$ cat config.mk
export PLATFORM = ihp-sg13g2
export DESIGN_NAME = uart_rx_fifo
export DESIGN_NICKNAME = d
export VERILOG_FILES = /design/src/rtl/uart_rx_fifo.sv
export SDC_FILE = /design/constraint.sdc
export NUM_CORES = 1
export LEC_CHECK = 0
export ABC_AREA = 1
export BUFFER_PORTS_ARGS = -buffer_cell sg13g2_buf_2
export CORE_AREA = 35 35 196 167
export DETAILED_ROUTE_END_ITERATION = 8
export DIE_AREA = 0 0 231 202
export GPL_TIMING_DRIVEN = 0
export PLACE_DENSITY = 0.95
export SYNTH_ARGS = -nofsm -noshare
export SYNTH_HDL_FRONTEND = slang
export SYNTH_SLANG_ARGS = --single-unit
export TNS_END_PERCENT = 100
$ cat constraint.sdc
create_clock -name i_clk -period 2.1 [get_ports i_clk]
set_input_delay 0.42 -clock i_clk [delete_from_list [all_inputs] [get_ports i_clk]]
set_output_delay 0.42 -clock i_clk [all_outputs]
set_load 0.02 [all_outputs]
$ cat src/rtl/uart_rx_fifo.sv
// Receive-side FIFO for a UART: circular buffer with occupancy count, registered read port
// and sticky overflow/underflow flags.
module uart_rx_fifo #(
  parameter int unsigned p_width      = 8,
  parameter int unsigned p_depth_log2 = 4,
  parameter int unsigned p_afull      = (2 ** p_depth_log2) - 2
) (
  input  logic                    i_clk,
  input  logic                    i_rst,
  input  logic [p_width-1:0]      i_wr_data,
  input  logic                    i_wr_en,
  output logic                    o_full,
  output logic                    o_almost_full,
  input  logic                    i_rd_en,
  output logic [p_width-1:0]      o_rd_data,
  output logic                    o_rd_valid,
  output logic                    o_empty,
  output logic [p_depth_log2:0]   o_count,
  output logic                    o_overflow,
  output logic                    o_underflow,
  input  logic                    i_clr_err
);

  localparam int unsigned Depth = 2 ** p_depth_log2;
  localparam int unsigned CntW  = p_depth_log2 + 1;
  localparam logic [CntW-1:0] CntFull  = CntW'(Depth);
  localparam logic [CntW-1:0] CntAfull = CntW'(p_afull);

  // Control state powers up equal to its reset value; storage is left uninitialised.
  logic [p_width-1:0]      mem_q [Depth];
  logic [p_depth_log2-1:0] wr_ptr_q = '0;
  logic [p_depth_log2-1:0] wr_ptr_d;
  logic [p_depth_log2-1:0] rd_ptr_q = '0;
  logic [p_depth_log2-1:0] rd_ptr_d;
  logic [CntW-1:0]         count_q = '0;
  logic [CntW-1:0]         count_d;
  logic [p_width-1:0]      rd_data_q = '0;
  logic [p_width-1:0]      rd_data_d;
  logic                    rd_valid_q = 1'b0;
  logic                    rd_valid_d;
  logic                    overflow_q = 1'b0;
  logic                    overflow_d;
  logic                    underflow_q = 1'b0;
  logic                    underflow_d;

  logic full;
  logic empty;
  logic wr_acc;
  logic rd_acc;

  // Status is a pure function of the registered count, never of this cycle's requests.
  assign full   = (count_q == CntFull);
  assign empty  = (count_q == '0);
  assign wr_acc = i_wr_en & ~full;
  assign rd_acc = i_rd_en & ~empty;

  always_comb begin
    wr_ptr_d    = wr_ptr_q;
    rd_ptr_d    = rd_ptr_q;
    count_d     = count_q;
    rd_data_d   = rd_data_q;
    rd_valid_d  = rd_acc;
    overflow_d  = (i_wr_en & full) | (overflow_q & ~i_clr_err);
    underflow_d = (i_rd_en & empty) | (underflow_q & ~i_clr_err);

    if (wr_acc) begin
      wr_ptr_d = wr_ptr_q + 1'b1;
    end
    if (rd_acc) begin
      rd_ptr_d  = rd_ptr_q + 1'b1;
      rd_data_d = mem_q[rd_ptr_q];
    end

    case ({wr_acc, rd_acc})
      2'b10:   count_d = count_q + 1'b1;
      2'b01:   count_d = count_q - 1'b1;
      default: count_d = count_q;
    endcase
  end

  always_ff @(posedge i_clk) begin
    if (i_rst) begin
      wr_ptr_q    <= '0;
      rd_ptr_q    <= '0;
      count_q     <= '0;
      rd_data_q   <= '0;
      rd_valid_q  <= 1'b0;
      overflow_q  <= 1'b0;
      underflow_q <= 1'b0;
    end else begin
      wr_ptr_q    <= wr_ptr_d;
      rd_ptr_q    <= rd_ptr_d;
      count_q     <= count_d;
      rd_data_q   <= rd_data_d;
      rd_valid_q  <= rd_valid_d;
      overflow_q  <= overflow_d;
      underflow_q <= underflow_d;
    end
  end

  always_ff @(posedge i_clk) begin
    if (!i_rst && wr_acc) begin
      mem_q[wr_ptr_q] <= i_wr_data;
    end
  end

  assign o_full        = full;
  assign o_empty       = empty;
  assign o_almost_full = (count_q >= CntAfull);
  assign o_count       = count_q;
  assign o_rd_data     = rd_data_q;
  assign o_rd_valid    = rd_valid_q;
  assign o_overflow    = overflow_q;
  assign o_underflow   = underflow_q;

endmodule

==> After elaboration in Yosys (flattened, before gate mapping) <==
Memory sizes are Yosys's and may differ from the RTL's. A register that Yosys moved wholly into a read port is not among the register bits.
Index checks and enable logic that the tools add are counted.
{ "word_totals": {"register_bits": 16, "mem_bits_rw": 128, "memories": 1, "in_bits": 13} }
{ "memory_table": {"columns": ["name", "depth", "width", "rd", "rd_clocked_by_memory_dff", "write_ports", "line", "source"], "rows": [
  ["mem_q", 16, 8, 1, 1, 1, "30", "logic [p_width-1:0] mem_q [Depth];"]
]} }
{ "op_classes": {"mux": 3, "n_eq_ne": 3, "n_reduce_logical": 4, "n_addsub": 4, "order_cmp": 1, "bitwise_logic": 11} }
{ "op_table": {"columns": ["op", "count"], "rows": [
  ["$pmux 5 s2", 1],
  ["$add 4x1->4 const B", 2],
  ["$and 1x1->1", 6],
  ["$add 5x1->5 const B", 1],
  ["$eq 5x5->1 const B", 1],
  ["$ge 5x4->1 const B", 1],
  ["$logic_not 5->1", 1],
  ["$sub 5x1->5 const B", 1],
  ["$not 1->1", 3],
  ["$eq 2x1->1 const B", 1],
  ["$eq 2x2->1 const B", 1],
  ["$mux 1", 2],
  ["$or 1x1->1", 2],
  ["$reduce_bool 2->1", 1],
  ["$logic_and 1x1->1", 1],
  ["$logic_not 1->1", 1]
]} }

==> Depth between registers and ports, before layout <==
Gate-level depths: netlist (run 1).
{ "logic_depth": {"word_depth": 6, "depth_mapped": 11} }

==> Worst setup path before layout (run 1) <==
Ideal clock, no wire load.
{ "synth_path": {"kind": "register to register", "startpoint": "reg count_q[0] (netlist: o_count[0])", "endpoint": "mem mem_q[0][0]", "arrival_ns": 1.124, "setup_time_ns": 0.128, "synth_period_minus_slack_ns": 1.253, "setup_slack_ns": 0.847, "path_stages_with_launch": 10, "cell_sequence": "dfrbpq_1 nor2_2 nand3_1 nand2_2 inv_4 nand2_2 nor3_2 nand2_2 buf_8 o21ai_1"} }
{ "synth_between": {"elab_chain_len": 6} }
{ "synth_rtl": {"columns": ["item", "line", "source"], "rows": [
  ["from (decl)", "35", "logic [CntW-1:0] count_q = '0;"],
  ["from (signal assigned)", "93", "count_q <= count_d;"],
  ["$eq 5x5->1", "52", "assign full = (count_q == CntFull);"],
  ["$not 1->1", "54", "assign wr_acc = i_wr_en & ~full;"],
  ["$and 1x1->1", "54", null],
  ["$logic_and 1x1->1", "102", "if (!i_rst && wr_acc) begin"],
  ["$mux 1", "102", null],
  ["$mux 1 (implied by the code)", "103", "mem_q[wr_ptr_q] <= i_wr_data;"],
  ["to (decl)", "30", null]
]} }
Every way passes these cells.

==> Worst setup path after layout (run 1) <==
{ "layout_path": {"startpoint": "reg count_q[0] (netlist: o_count[0])", "endpoint": "mem mem_q[6][1]"} }
Same word-level chain as after synthesis.

==> reports/metrics.cfg, run 1 <==
[worst_hold_path]
hold_depth = 3
min_to = o_overflow$_SDFF_PP0_
hold_path.class = primary input to flip-flop
hold_path.startpoint = i_wr_en

[global_route]
grt_pass1_vias = 6783
overflow = 0
top_usage_layer = Metal2
metal3_usage_pct = 15.0
antenna_found_initial = 0
grt_pass1_wl_um = 51700
grt_max_degree = 17
gr-usage-all-layers_pct = 9.70
grt_util_metal2_pct = 23.6
use_metal4_pct = 1.14

[placed_design]
gp_congestion = 0.484
port_buffers = 31
dp_cells = 1047
dp_hpwl_um = 23300

[critical_path]
path_cells = nor2_2 -> nand3_1 -> nand2_2 -> inv_4 -> nand2_2 -> nor3_2 -> nand2_2 -> buf_8 -> buf_1 -> o21ai_1
critPathRequiredTime_ps = 2310
crit_top_cell = nand2_2
crit_path_top_delay_cell = nor3_2
r2r_slack_ps = 130
endpoint_kind = flip-flop
critPathLaunchType = flip-flop
worst-path-max-fanout = 8
r2r-end = mem_q[6][1]$_DFFE_PP_
reg2reg_depth = 10
slowest_delay_ps = 290
critPathTopFamily = simple AND/OR/NAND/NOR gates
worstPathArrival_ps = 2190
reg2reg_from = o_count[0]$_SDFFE_PP0P_
crit_type = flip-flop to flip-flop
path_buf_inv = 3

[synthesis]
ys_seq_elements = 152
yosys_warnings = 1
synth_area_per_cell_um2 = 16.3
yosysSeqAreaShare_pct = 56.0
synthCells = 816
synthDistinctLibCells = 25
synth.cell_area_mm2 = 0.0133

[sta]
fin_crit_sh_pct = 94.0
min_period_ps = 1970
final-max-slew-violation-count = 0
worstMarginPinSlew_ps = 379
finalHoldViolations = 0
finalClockSkew_ps = 7.21
setup_tns_ps = 0
max_freq_mhz = 506
rsz0062_at_grt = false
setup_viol = 0
drv_fanout = 1
relSlewSlack_pct = 84.9

[floorplanning]
tap_cells = 0
io_pins = 32
start_util_pct = 64.4
rows = 34
die_w_um = 231
core_area_mm2 = 0.0207
die_h_um = 202
die_area_mm2 = 0.0467

[power]
switching_share_pct = 21.4
ir_drop_uv = 16200
seqPwrFrac_pct = 50.0
p_int_w = 0.00683
clockPowerShare_pct = 38.3
p_per_area_mw_per_mm2 = 524
p_leak_nw = 391
combPwrFrac_pct = 11.7
power_switching_w = 0.00186

[drt]
ant_nets = 0
wl_per_cell_um = 31.7
drt-initial-drc-count = 689
num_vias = 7077
vias_per_cell = 6.41
firstDrtPassIters = 4
drc = 0
routed_wl_um = 35100

[cells_and_area]
fin_nets = 1111
drive_gt1_share_pct = 13.5
final_common_cell = nand2_1
final_cell_mix = nand2_1, dfrbpq_1, tiehi
num_antenna_cells = 0
final_cells = 1104
area_delta_synth_final_pct = 24.7
final_util_pct = 80.2

[clock_network]
clock_path_buffers = 3
cts-root-buf = buf_8
cts_sinks = 152
post_cts_resized = 0
cts_setup_buffers = 0
cts_tree = built
clk_pin_slew_ps = 30
cts_buffers = 49
clkLatencyLatePin_ps = 370
cts_max_level = 5
holdBufCountCts = 0

[status]
violations = max-fanout violations
status = finished with violations

[flow_run]
cap_violations = 0

==> state kept, by name, summed over array words and instances, names as in the netlist <==
signal / cells
o_overflow: 1
wr_ptr_q: 4
o_rd_data: 8
rd_ptr_q: 4
mem_q: 128
o_underflow: 1
o_count: 5
o_rd_valid: 1
==> tightest hold or removal path, cell delays in order <==
cell and delay (ps):
buf_2 70, a22oi_1 70, nor2_1 40
==> how the worst max path moves through the flow <==
stage	start	endpoint	slack [ps]	cells past startpoint
2_1_floorplan	o_count[0]$_SDFFE_PP0P_	mem_q[0][0]$_DFFE_PP_	850	9
3_3_place_gp	i_wr_en	mem_q[2][6]$_DFFE_PP_	480	8
3_5_place_dp	i_wr_en	mem_q[2][6]$_DFFE_PP_	270	9
4_1_cts	o_count[0]$_SDFFE_PP0P_	mem_q[6][1]$_DFFE_PP_	190	10
5_1_grt	o_count[0]$_SDFFE_PP0P_	mem_q[6][1]$_DFFE_PP_	50	10
6_report	o_count[0]$_SDFFE_PP0P_	mem_q[6][1]$_DFFE_PP_	130	10
==> metal layers <==
layer,part of all wire [%],vias to the layer above,routed length [µm]
Metal5,0.71,-,248
Metal4,11,21,3830
Metal3,42,546,14700
Metal2,46,3251,16200
Metal1,-,3259,-
==> cells in the mapped netlist <==
cell type	count	area, µm²
nand3_1	72	653
nand2_1	161	1170
and3_1	1	12.7
nor2_1	19	138
xnor2_1	1	14.5
buf_1	31	225
nor3_2	3	49.0
buf_8	13	307
nor2b_1	9	81.6
a21oi_1	49	445
buf_4	3	43.5
dfrbpq_1	152	7450
buf_2	1	9.07
inv_2	1	7.26
mux2_1	1	18.1
nand2b_1	48	435
o21ai_1	147	1330
and2_1	5	45.4
tiehi	1	7.26
inv_1	35	191
nor2_2	4	43.5
nor3_1	7	63.5
nand2_2	43	468
a22oi_1	8	86.8
inv_4	1	10.9
==> power groups by stage <==
stage	Combinational [W]	Sequential (W)	Clock, W
floorplan	0.000554	0.00437	0
global placement	0.000843	0.00436	0
detailed placement	0.000925	0.00437	0
CTS	0.000983	0.00434	0.00330
global route	0.00110	0.00436	0.00344
finish	0.00102	0.00435	0.00333
==> kinds of logic after synthesis <==
| group | after synthesis | synth area share, % |
|---|---|---|
| AO/OA/AOI/OAI | 204 | 14.0 |
| XOR/XNOR | 1 | 0.109 |
| buffers and inverters | 85 | 5.96 |
| flip-flops | 152 | 56.0 |
| multiplexers | 1 | 0.136 |
| other | 1 | 0.0546 |
| AND/OR/NAND/NOR | 372 | 23.7 |
==> final cells by class <==
| type | count | area (µm²) |
|---|---|---|
| plain buffers | 48 | 584 |
| clock buffers | 49 | 1500 |
| clock inverters | 8 | 43.5 |
| fillers | 725 | 4080 |
| inverters | 37 | 209 |
| multi-input cells | 578 | 5060 |
| flip-flops and latches | 152 | 7450 |
| tie cells | 152 | 1100 |
| repair buffers | 80 | 637 |
==> metrics by stage <==
step	hold slack (ps)	instance area, µm²	setup WS (ps)	power [W]
after floorplan	265	14400	847	0.00493
after global placement	275	14700	476	0.00520
after detailed placement	280	15000	266	0.00529
after CTS	249	16600	186	0.00862
after global routing	237	16600	53.1	0.00890
final	261	16600	126	0.00870
Power figures use the tool's default switching activity.
==> inputs of run 2 (changes only) <==
--- a/config.mk
+++ b/config.mk
@@ -7,11 +7,13 @@
 export LEC_CHECK = 0
 export ABC_AREA = 1
 export BUFFER_PORTS_ARGS = -buffer_cell sg13g2_buf_2
-export CORE_AREA = 35 35 196 167
+export CELL_PAD_IN_SITES_DETAIL_PLACEMENT = 0
+export CELL_PAD_IN_SITES_GLOBAL_PLACEMENT = 1
+export CORE_AREA = 35 35 195 198
 export DETAILED_ROUTE_END_ITERATION = 8
-export DIE_AREA = 0 0 231 202
+export DIE_AREA = 0 0 230 233
 export GPL_TIMING_DRIVEN = 0
-export PLACE_DENSITY = 0.95
+export PLACE_DENSITY = 0.94
 export SYNTH_ARGS = -nofsm -noshare
 export SYNTH_HDL_FRONTEND = slang
 export SYNTH_SLANG_ARGS = --single-unit
==> constraint.sdc (replaced) <==
create_clock -name i_clk -period 2.4 [get_ports i_clk]
set_input_delay 0.48 -clock i_clk [delete_from_list [all_inputs] [get_ports i_clk]]
set_output_delay 0.48 -clock i_clk [all_outputs]
set_load 0.02 [all_outputs]
==> reports/metrics.cfg, run 2 (synthesis gave the netlist of run 1 again) <==
[sta]
rsz0062_at_grt = false
setup_viol = 0  ; unchanged
finalHoldViolations = 0  ; unchanged
setup_tns_ps = 0  ; unchanged
relSlewSlack_pct = 86.5  ; +1.6 points
drv_fanout = 1  ; unchanged
finalClockSkew_ps = 7.55  ; +0.336 ps
min_period_ps = 1820  ; -159 ps
final-max-slew-violation-count = 0  ; unchanged
worstMarginPinSlew_ps = 339  ; -40.5 ps
max_freq_mhz = 551  ; +8.8%
fin_crit_sh_pct = 75.6  ; -18 points

[clock_network]
clkLatencyLatePin_ps = 370  ; about the same
cts_buffers = 49  ; unchanged
post_cts_resized = 0  ; unchanged
cts_setup_buffers = 0  ; unchanged
holdBufCountCts = 0  ; unchanged
clock_path_buffers = 3  ; unchanged
cts-root-buf = buf_8
cts_tree = built
clk_pin_slew_ps = 30  ; about the same
cts_sinks = 152  ; unchanged
cts_max_level = 5  ; unchanged

[cells_and_area]
final_common_cell = nand2_1
fin_nets = 1111  ; unchanged
num_antenna_cells = 0  ; unchanged
final_cell_mix = nand2_1, dfrbpq_1, tiehi
fill_cells = 1282  ; +77%
final_util_pct = 65.4  ; -15 points
drive_gt1_share_pct = 13.5  ; unchanged
area_delta_synth_final_pct = 24.7  ; unchanged
regMostFlops = mem_q
largest_reg_flops = 128  ; unchanged

[worst_hold_path]
min_to = mem_q[12][6]$_DFFE_PP_
hold_path.startpoint = mem_q[12][6]$_DFFE_PP_
hold_path.class = flip-flop to flip-flop
hold_depth = 2  ; -1

[placed_design]
dp_hpwl_um = 22800  ; -2.2%
gp_congestion = 0.487  ; +0.72%
port_buffers = 31  ; unchanged

[drt]
firstDrtPassIters = 5  ; +1
vias_per_cell = 5.81  ; -9.3%
drc = 0  ; unchanged
num_vias = 6417  ; -9.3%
wl_per_cell_um = 27.2  ; -14%
routed_wl_um = 30100  ; -14%
ant_nets = 0  ; unchanged
drt-initial-drc-count = 348  ; -49%

[critical_path]
r2r-end = mem_q[2][4]$_DFFE_PP_
critPathLaunch = o_count[0]$_SDFFE_PP0P_
r2r_slack_ps = 580  ; +460 ps
endpoint_kind = flip-flop
crit_type = flip-flop to flip-flop
reg2reg_depth = 10  ; unchanged
critPathRequiredTime_ps = 2630  ; +320 ps
critPathLaunchType = flip-flop
reg2reg_from = o_count[0]$_SDFFE_PP0P_
worst-path-max-fanout = 8  ; unchanged
worstPathArrival_ps = 2040  ; -150 ps

[global_route]
grt_max_degree = 17  ; unchanged
grt_pass1_wl_um = 45200  ; -13%
grt_pass1_vias = 6485  ; -4.4%
antenna_found_initial = 0  ; unchanged
gr-usage-all-layers_pct = 7.50  ; -2.2 points
overflow = 0  ; unchanged

[floorplanning]
die_w_um = 230  ; -0.43%
start_util_pct = 52.4  ; -12 points
core_area_mm2 = 0.0254  ; +23%
io_pins = 32  ; unchanged
tap_cells = 0  ; unchanged
die_area_mm2 = 0.0536  ; +15%
die_h_um = 233  ; +15%
rows = 42  ; +24%

[power]
p_per_area_mw_per_mm2 = 451  ; -14%
ir_drop_uv = 5300  ; -67%
p_leak_nw = 649  ; +66%

[status]
violations = max-fanout violations
status = finished with violations

[flow_run]
cap_violations = 0  ; unchanged

## run 2: layout make-up
cell class              instances  area [µm²]  share of cell area, %
flip-flops and latches        152        7450                   44.9
multi-input cells             578        5060                   30.5
clock buffers                  49        1500                   9.07
tie cells                     152        1100                   6.65
repair buffers                 80         637                   3.84
plain buffers                  48         584                   3.52
inverters                      37         209                   1.26
clock inverters                 8        43.5                  0.263
## run 2: worst max-delay path: stages, from the launching register on
cell	delay, ps
dfrbpq_1	230
nor2_2	100
nand3_1	80
nand2_2	140
inv_4	70
nand2_2	80
nor3_2	290
nand2_2	230
buf_8	140
buf_1	170
o21ai_1	140
## run 2: worst max path at each step
stage                                       end  slack [ps]
final                     mem_q[2][4]$_DFFE_PP_         580
after global routing      mem_q[6][1]$_DFFE_PP_         430
after detailed placement  mem_q[5][1]$_DFFE_PP_         480
after global placement    mem_q[4][6]$_DFFE_PP_         680
after CTS                 mem_q[5][1]$_DFFE_PP_         590
after floorplan           mem_q[0][0]$_DFFE_PP_        1110
## run 2: through the flow
stage               power, W  hold WS [ps]  area [µm²]  setup slack, ps  instances
global route         0.00772           289       16600              426       1104
floorplan            0.00431           265       14400             1110        967
CTS                  0.00748           287       16600              588       1104
global placement     0.00456           274       14700              680        998
detailed placement   0.00462           279       15000              477       1047
finish               0.00748           284       16600              585       1104
## run 2: report_power, final
group	internal (W)	switching [W]	total, W
registers	0.00371	0.0000837	0.00379
logic	0.000287	0.000533	0.000820
clock network	0.00199	0.000883	0.00287
total	0.00598	0.00150	0.00748
## run 2: routing by layer
layer	wire (µm)	track usage (%)	up-vias
Metal5	96	0.0393	-
Metal4	1520	0.247	12
Metal3	13900	12.8	179
Metal2	14500	17.3	2959
Metal1	-	-	3267
==> inputs of run 3 (changes only) <==
--- a/config.mk
+++ b/config.mk
@@ -9,11 +9,11 @@
 export BUFFER_PORTS_ARGS = -buffer_cell sg13g2_buf_2
 export CELL_PAD_IN_SITES_DETAIL_PLACEMENT = 0
 export CELL_PAD_IN_SITES_GLOBAL_PLACEMENT = 1
-export CORE_AREA = 35 35 195 198
+export CORE_AREA = 35 35 210 213
 export DETAILED_ROUTE_END_ITERATION = 8
-export DIE_AREA = 0 0 230 233
+export DIE_AREA = 0 0 245 248
 export GPL_TIMING_DRIVEN = 0
-export PLACE_DENSITY = 0.94
+export PLACE_DENSITY = 0.85
 export SYNTH_ARGS = -nofsm -noshare
 export SYNTH_HDL_FRONTEND = slang
 export SYNTH_SLANG_ARGS = --single-unit
==> constraint.sdc (replaced) <==
create_clock -name i_clk -period 1.5 [get_ports i_clk]
set_input_delay 0.3 -clock i_clk [delete_from_list [all_inputs] [get_ports i_clk]]
set_output_delay 0.3 -clock i_clk [all_outputs]
set_load 0.02 [all_outputs]
==> reports/metrics.cfg, run 3 (synthesis gave the netlist of run 1 again) <==
[critical_path]
critPathTopFamily = simple AND/OR/NAND/NOR gates
crit_path_top_delay_cell = nand3_1
slowest_delay_ps = 230  ; -60 ps
crit_type = flip-flop to flip-flop
endpoint_kind = flip-flop
critPathRequiredTime_ps = 1740  ; -890 ps
crit_top_cell = nand3_1
critPathLaunch = rd_ptr_q[0]$_SDFFE_PP0P_
worstPathArrival_ps = 1680  ; -360 ps
path_cells = buf_2 -> buf_8 -> buf_4 -> buf_4 -> nand2b_1 -> nand3_1 -> nand3_1 -> nand3_1 -> and2_1 -> a21oi_1
worst-path-max-fanout = 8  ; unchanged
critPathLaunchType = flip-flop
path_buf_inv = 4  ; +1
reg2reg_from = rd_ptr_q[0]$_SDFFE_PP0P_

[sta]
max_freq_mhz = 697  ; +27%
fin_ws_ps = 65.1  ; -519 ps
final-max-slew-violation-count = 0  ; unchanged
worstMarginPinSlew_ps = 342  ; +3.61 ps
whs_ps = 147  ; -137 ps
setup_viol = 0  ; unchanged
drv_fanout = 1  ; unchanged
fin_crit_sh_pct = 95.7  ; +20 points
relSlewSlack_pct = 86.3  ; -0.14 points
finalClockSkew_ps = 6.31  ; -1.24 ps
finalHoldViolations = 0  ; unchanged
min_period_ps = 1430  ; -381 ps

[worst_hold_path]
hold_path.class = primary input to flip-flop
hold_path.startpoint = i_wr_en

[global_route]
gr-usage-all-layers_pct = 6.69  ; -0.81 points
grt_max_degree = 17  ; unchanged
overflow = 0  ; unchanged
grt_pass1_vias = 6549  ; +0.99%
antenna_found_initial = 0  ; unchanged
grt_pass1_wl_um = 46200  ; +2.2%

[power]
power_switching_w = 0.00241  ; +60%
combPwrFrac_pct = 11.6  ; +0.6 points
switching_share_pct = 20.0  ; -0.087 points
clockPowerShare_pct = 38.0  ; -0.4 points
seqPwrFrac_pct = 50.4  ; -0.3 points
totalPowerFinal_w = 0.0121  ; +61%
ir_drop_uv = 10900  ; +110%
p_int_w = 0.00965  ; +61%
p_leak_nw = 925  ; +43%
p_per_area_mw_per_mm2 = 702  ; +56%

[drt]
ant_nets = 0  ; unchanged
num_vias = 6456  ; +0.61%
drc = 0  ; unchanged
route.metal4.wl_um = 1180  ; -22%
firstDrtPassIters = 4  ; -1
drt-initial-drc-count = 350  ; +0.57%
wl_per_cell_um = 26.8  ; -1.5%
vias_per_cell = 5.60  ; -3.7%
wl_metal2_um = 15400  ; +6.3%
wl_metal3_um = 14300  ; +2.5%
routed_wl_um = 30900  ; +2.8%

[cells_and_area]
final_common_cell = nand2_1
area_delta_synth_final_pct = 29.0
fin_nets = 1160  ; +4.4%
drive_gt1_share_pct = 17.3  ; +3.8 points
final_area_mm2 = 0.0172  ; +3.5%
num_antenna_cells = 0  ; unchanged
largest_reg_flops = 128  ; unchanged
regMostFlops = mem_q
final_cell_mix = nand2_1, tiehi, o21ai_1, dfrbpq_1, buf_1

[placed_design]
port_buffers = 31  ; unchanged
place_ws_ps = -346  ; -823 ps
placed_area_mm2 = 0.0150  ; unchanged
dp_hpwl_um = 23400  ; +2.4%
gp_congestion = 0.480  ; -1.6%

[floorplanning]
rows = 46  ; +9.5%
tap_cells = 0  ; unchanged
die_area_mm2 = 0.0608  ; +13%
io_pins = 32  ; unchanged
core_area_mm2 = 0.0304  ; +20%
die_w_um = 245  ; +6.5%
start_util_pct = 43.8  ; -8.6 points
die_h_um = 248  ; +6.4%

[clock_network]
cts_sinks = 152  ; unchanged
cts_buffers = 49  ; unchanged
cts-root-buf = buf_8
clkLatencyLatePin_ps = 370  ; about the same
clock_path_buffers = 3  ; unchanged
cts_max_level = 5  ; unchanged
clk_pin_slew_ps = 30  ; about the same
cts_tree = built

[status]
violations = max-fanout violations
status = finished with violations

[flow_run]
cap_violations = 0  ; unchanged

## run 3: changes by cell type in the layout (fill, tap and decap cells not counted)
| cell | before | now |
|---|---|---|
| buf_1 | 80 | 86 |
| nor2_2 | 4 | 5 |
| dfrbpq_1 | 152 | 147 |
| dfrbpq_2 | 0 | 5 |
| buf_4 | 3 | 10 |
| buf_8 | 46 | 52 |
| nor2_1 | 19 | 18 |
| buf_2 | 32 | 62 |
| inv_1 | 43 | 41 |
| inv_2 | 1 | 3 |
## run 3: worst min-delay path: cells and delay by family
family	cells	cell delay, ps
AO/OA/AOI/OAI	1	70
buffers and inverters	1	60
AND/OR/NAND/NOR	1	40
## run 3: final timing paths
check | endpoint | slack [ps] | cells past startpoint
hold reg to reg | mem_q[4][6]$_DFFE_PP_ | 290 | 2
setup / recovery | o_rd_data[6]$_SDFFE_PP0P_ | 70 | 10
hold / removal | o_overflow$_SDFF_PP0_ | 150 | 3
setup reg to reg | o_rd_data[6]$_SDFFE_PP0P_ | 70 | 10
## run 3: area by class of cell
type	instances	area (µm²)
inverters	37	212
fillers	1683	13200
multi-input cells	578	5060
repair buffers	129	1180
flip-flops and latches	152	7460
plain buffers	48	599
clock buffers	49	1500
tie cells	152	1100
clock inverters	8	43.5
## run 3: power groups by stage
stage / clock, W / combinational (W) / sequential [W]
after CTS: 0.00461 / 0.00135 / 0.00607
after global placement: 0 / 0.00121 / 0.00610
after detailed placement: 0 / 0.00130 / 0.00611
after global routing: 0.00482 / 0.00155 / 0.00610
final: 0.00458 / 0.00140 / 0.00607
after floorplan: 0 / 0.000775 / 0.00612
## run 3: routing by layer
metal,part of all wire [%],track usage (%)
Metal3,46,11.3
Metal4,3.8,0
Metal2,50,15.9
Metal5,0.071,0
## run 3: per-stage QoR
stage	utilization, %	setup TNS [ps]	cells
after floorplan	-	0	967
after global placement	48.3	-6350	998
after detailed placement	49.5	-26360	1047
after CTS	55.5	0	1121
after global routing	56.5	-12.8	1153
final	56.5	0	1153
## run 3: repair_timing
item                       in CTS  in global routing
setup endpoints to repair     130                 70
cloned                          0                  0
setup buffers                  17                 32
hold buffers                    0                  0
gates resized for setup        37                 21
pin swaps                       6                 10
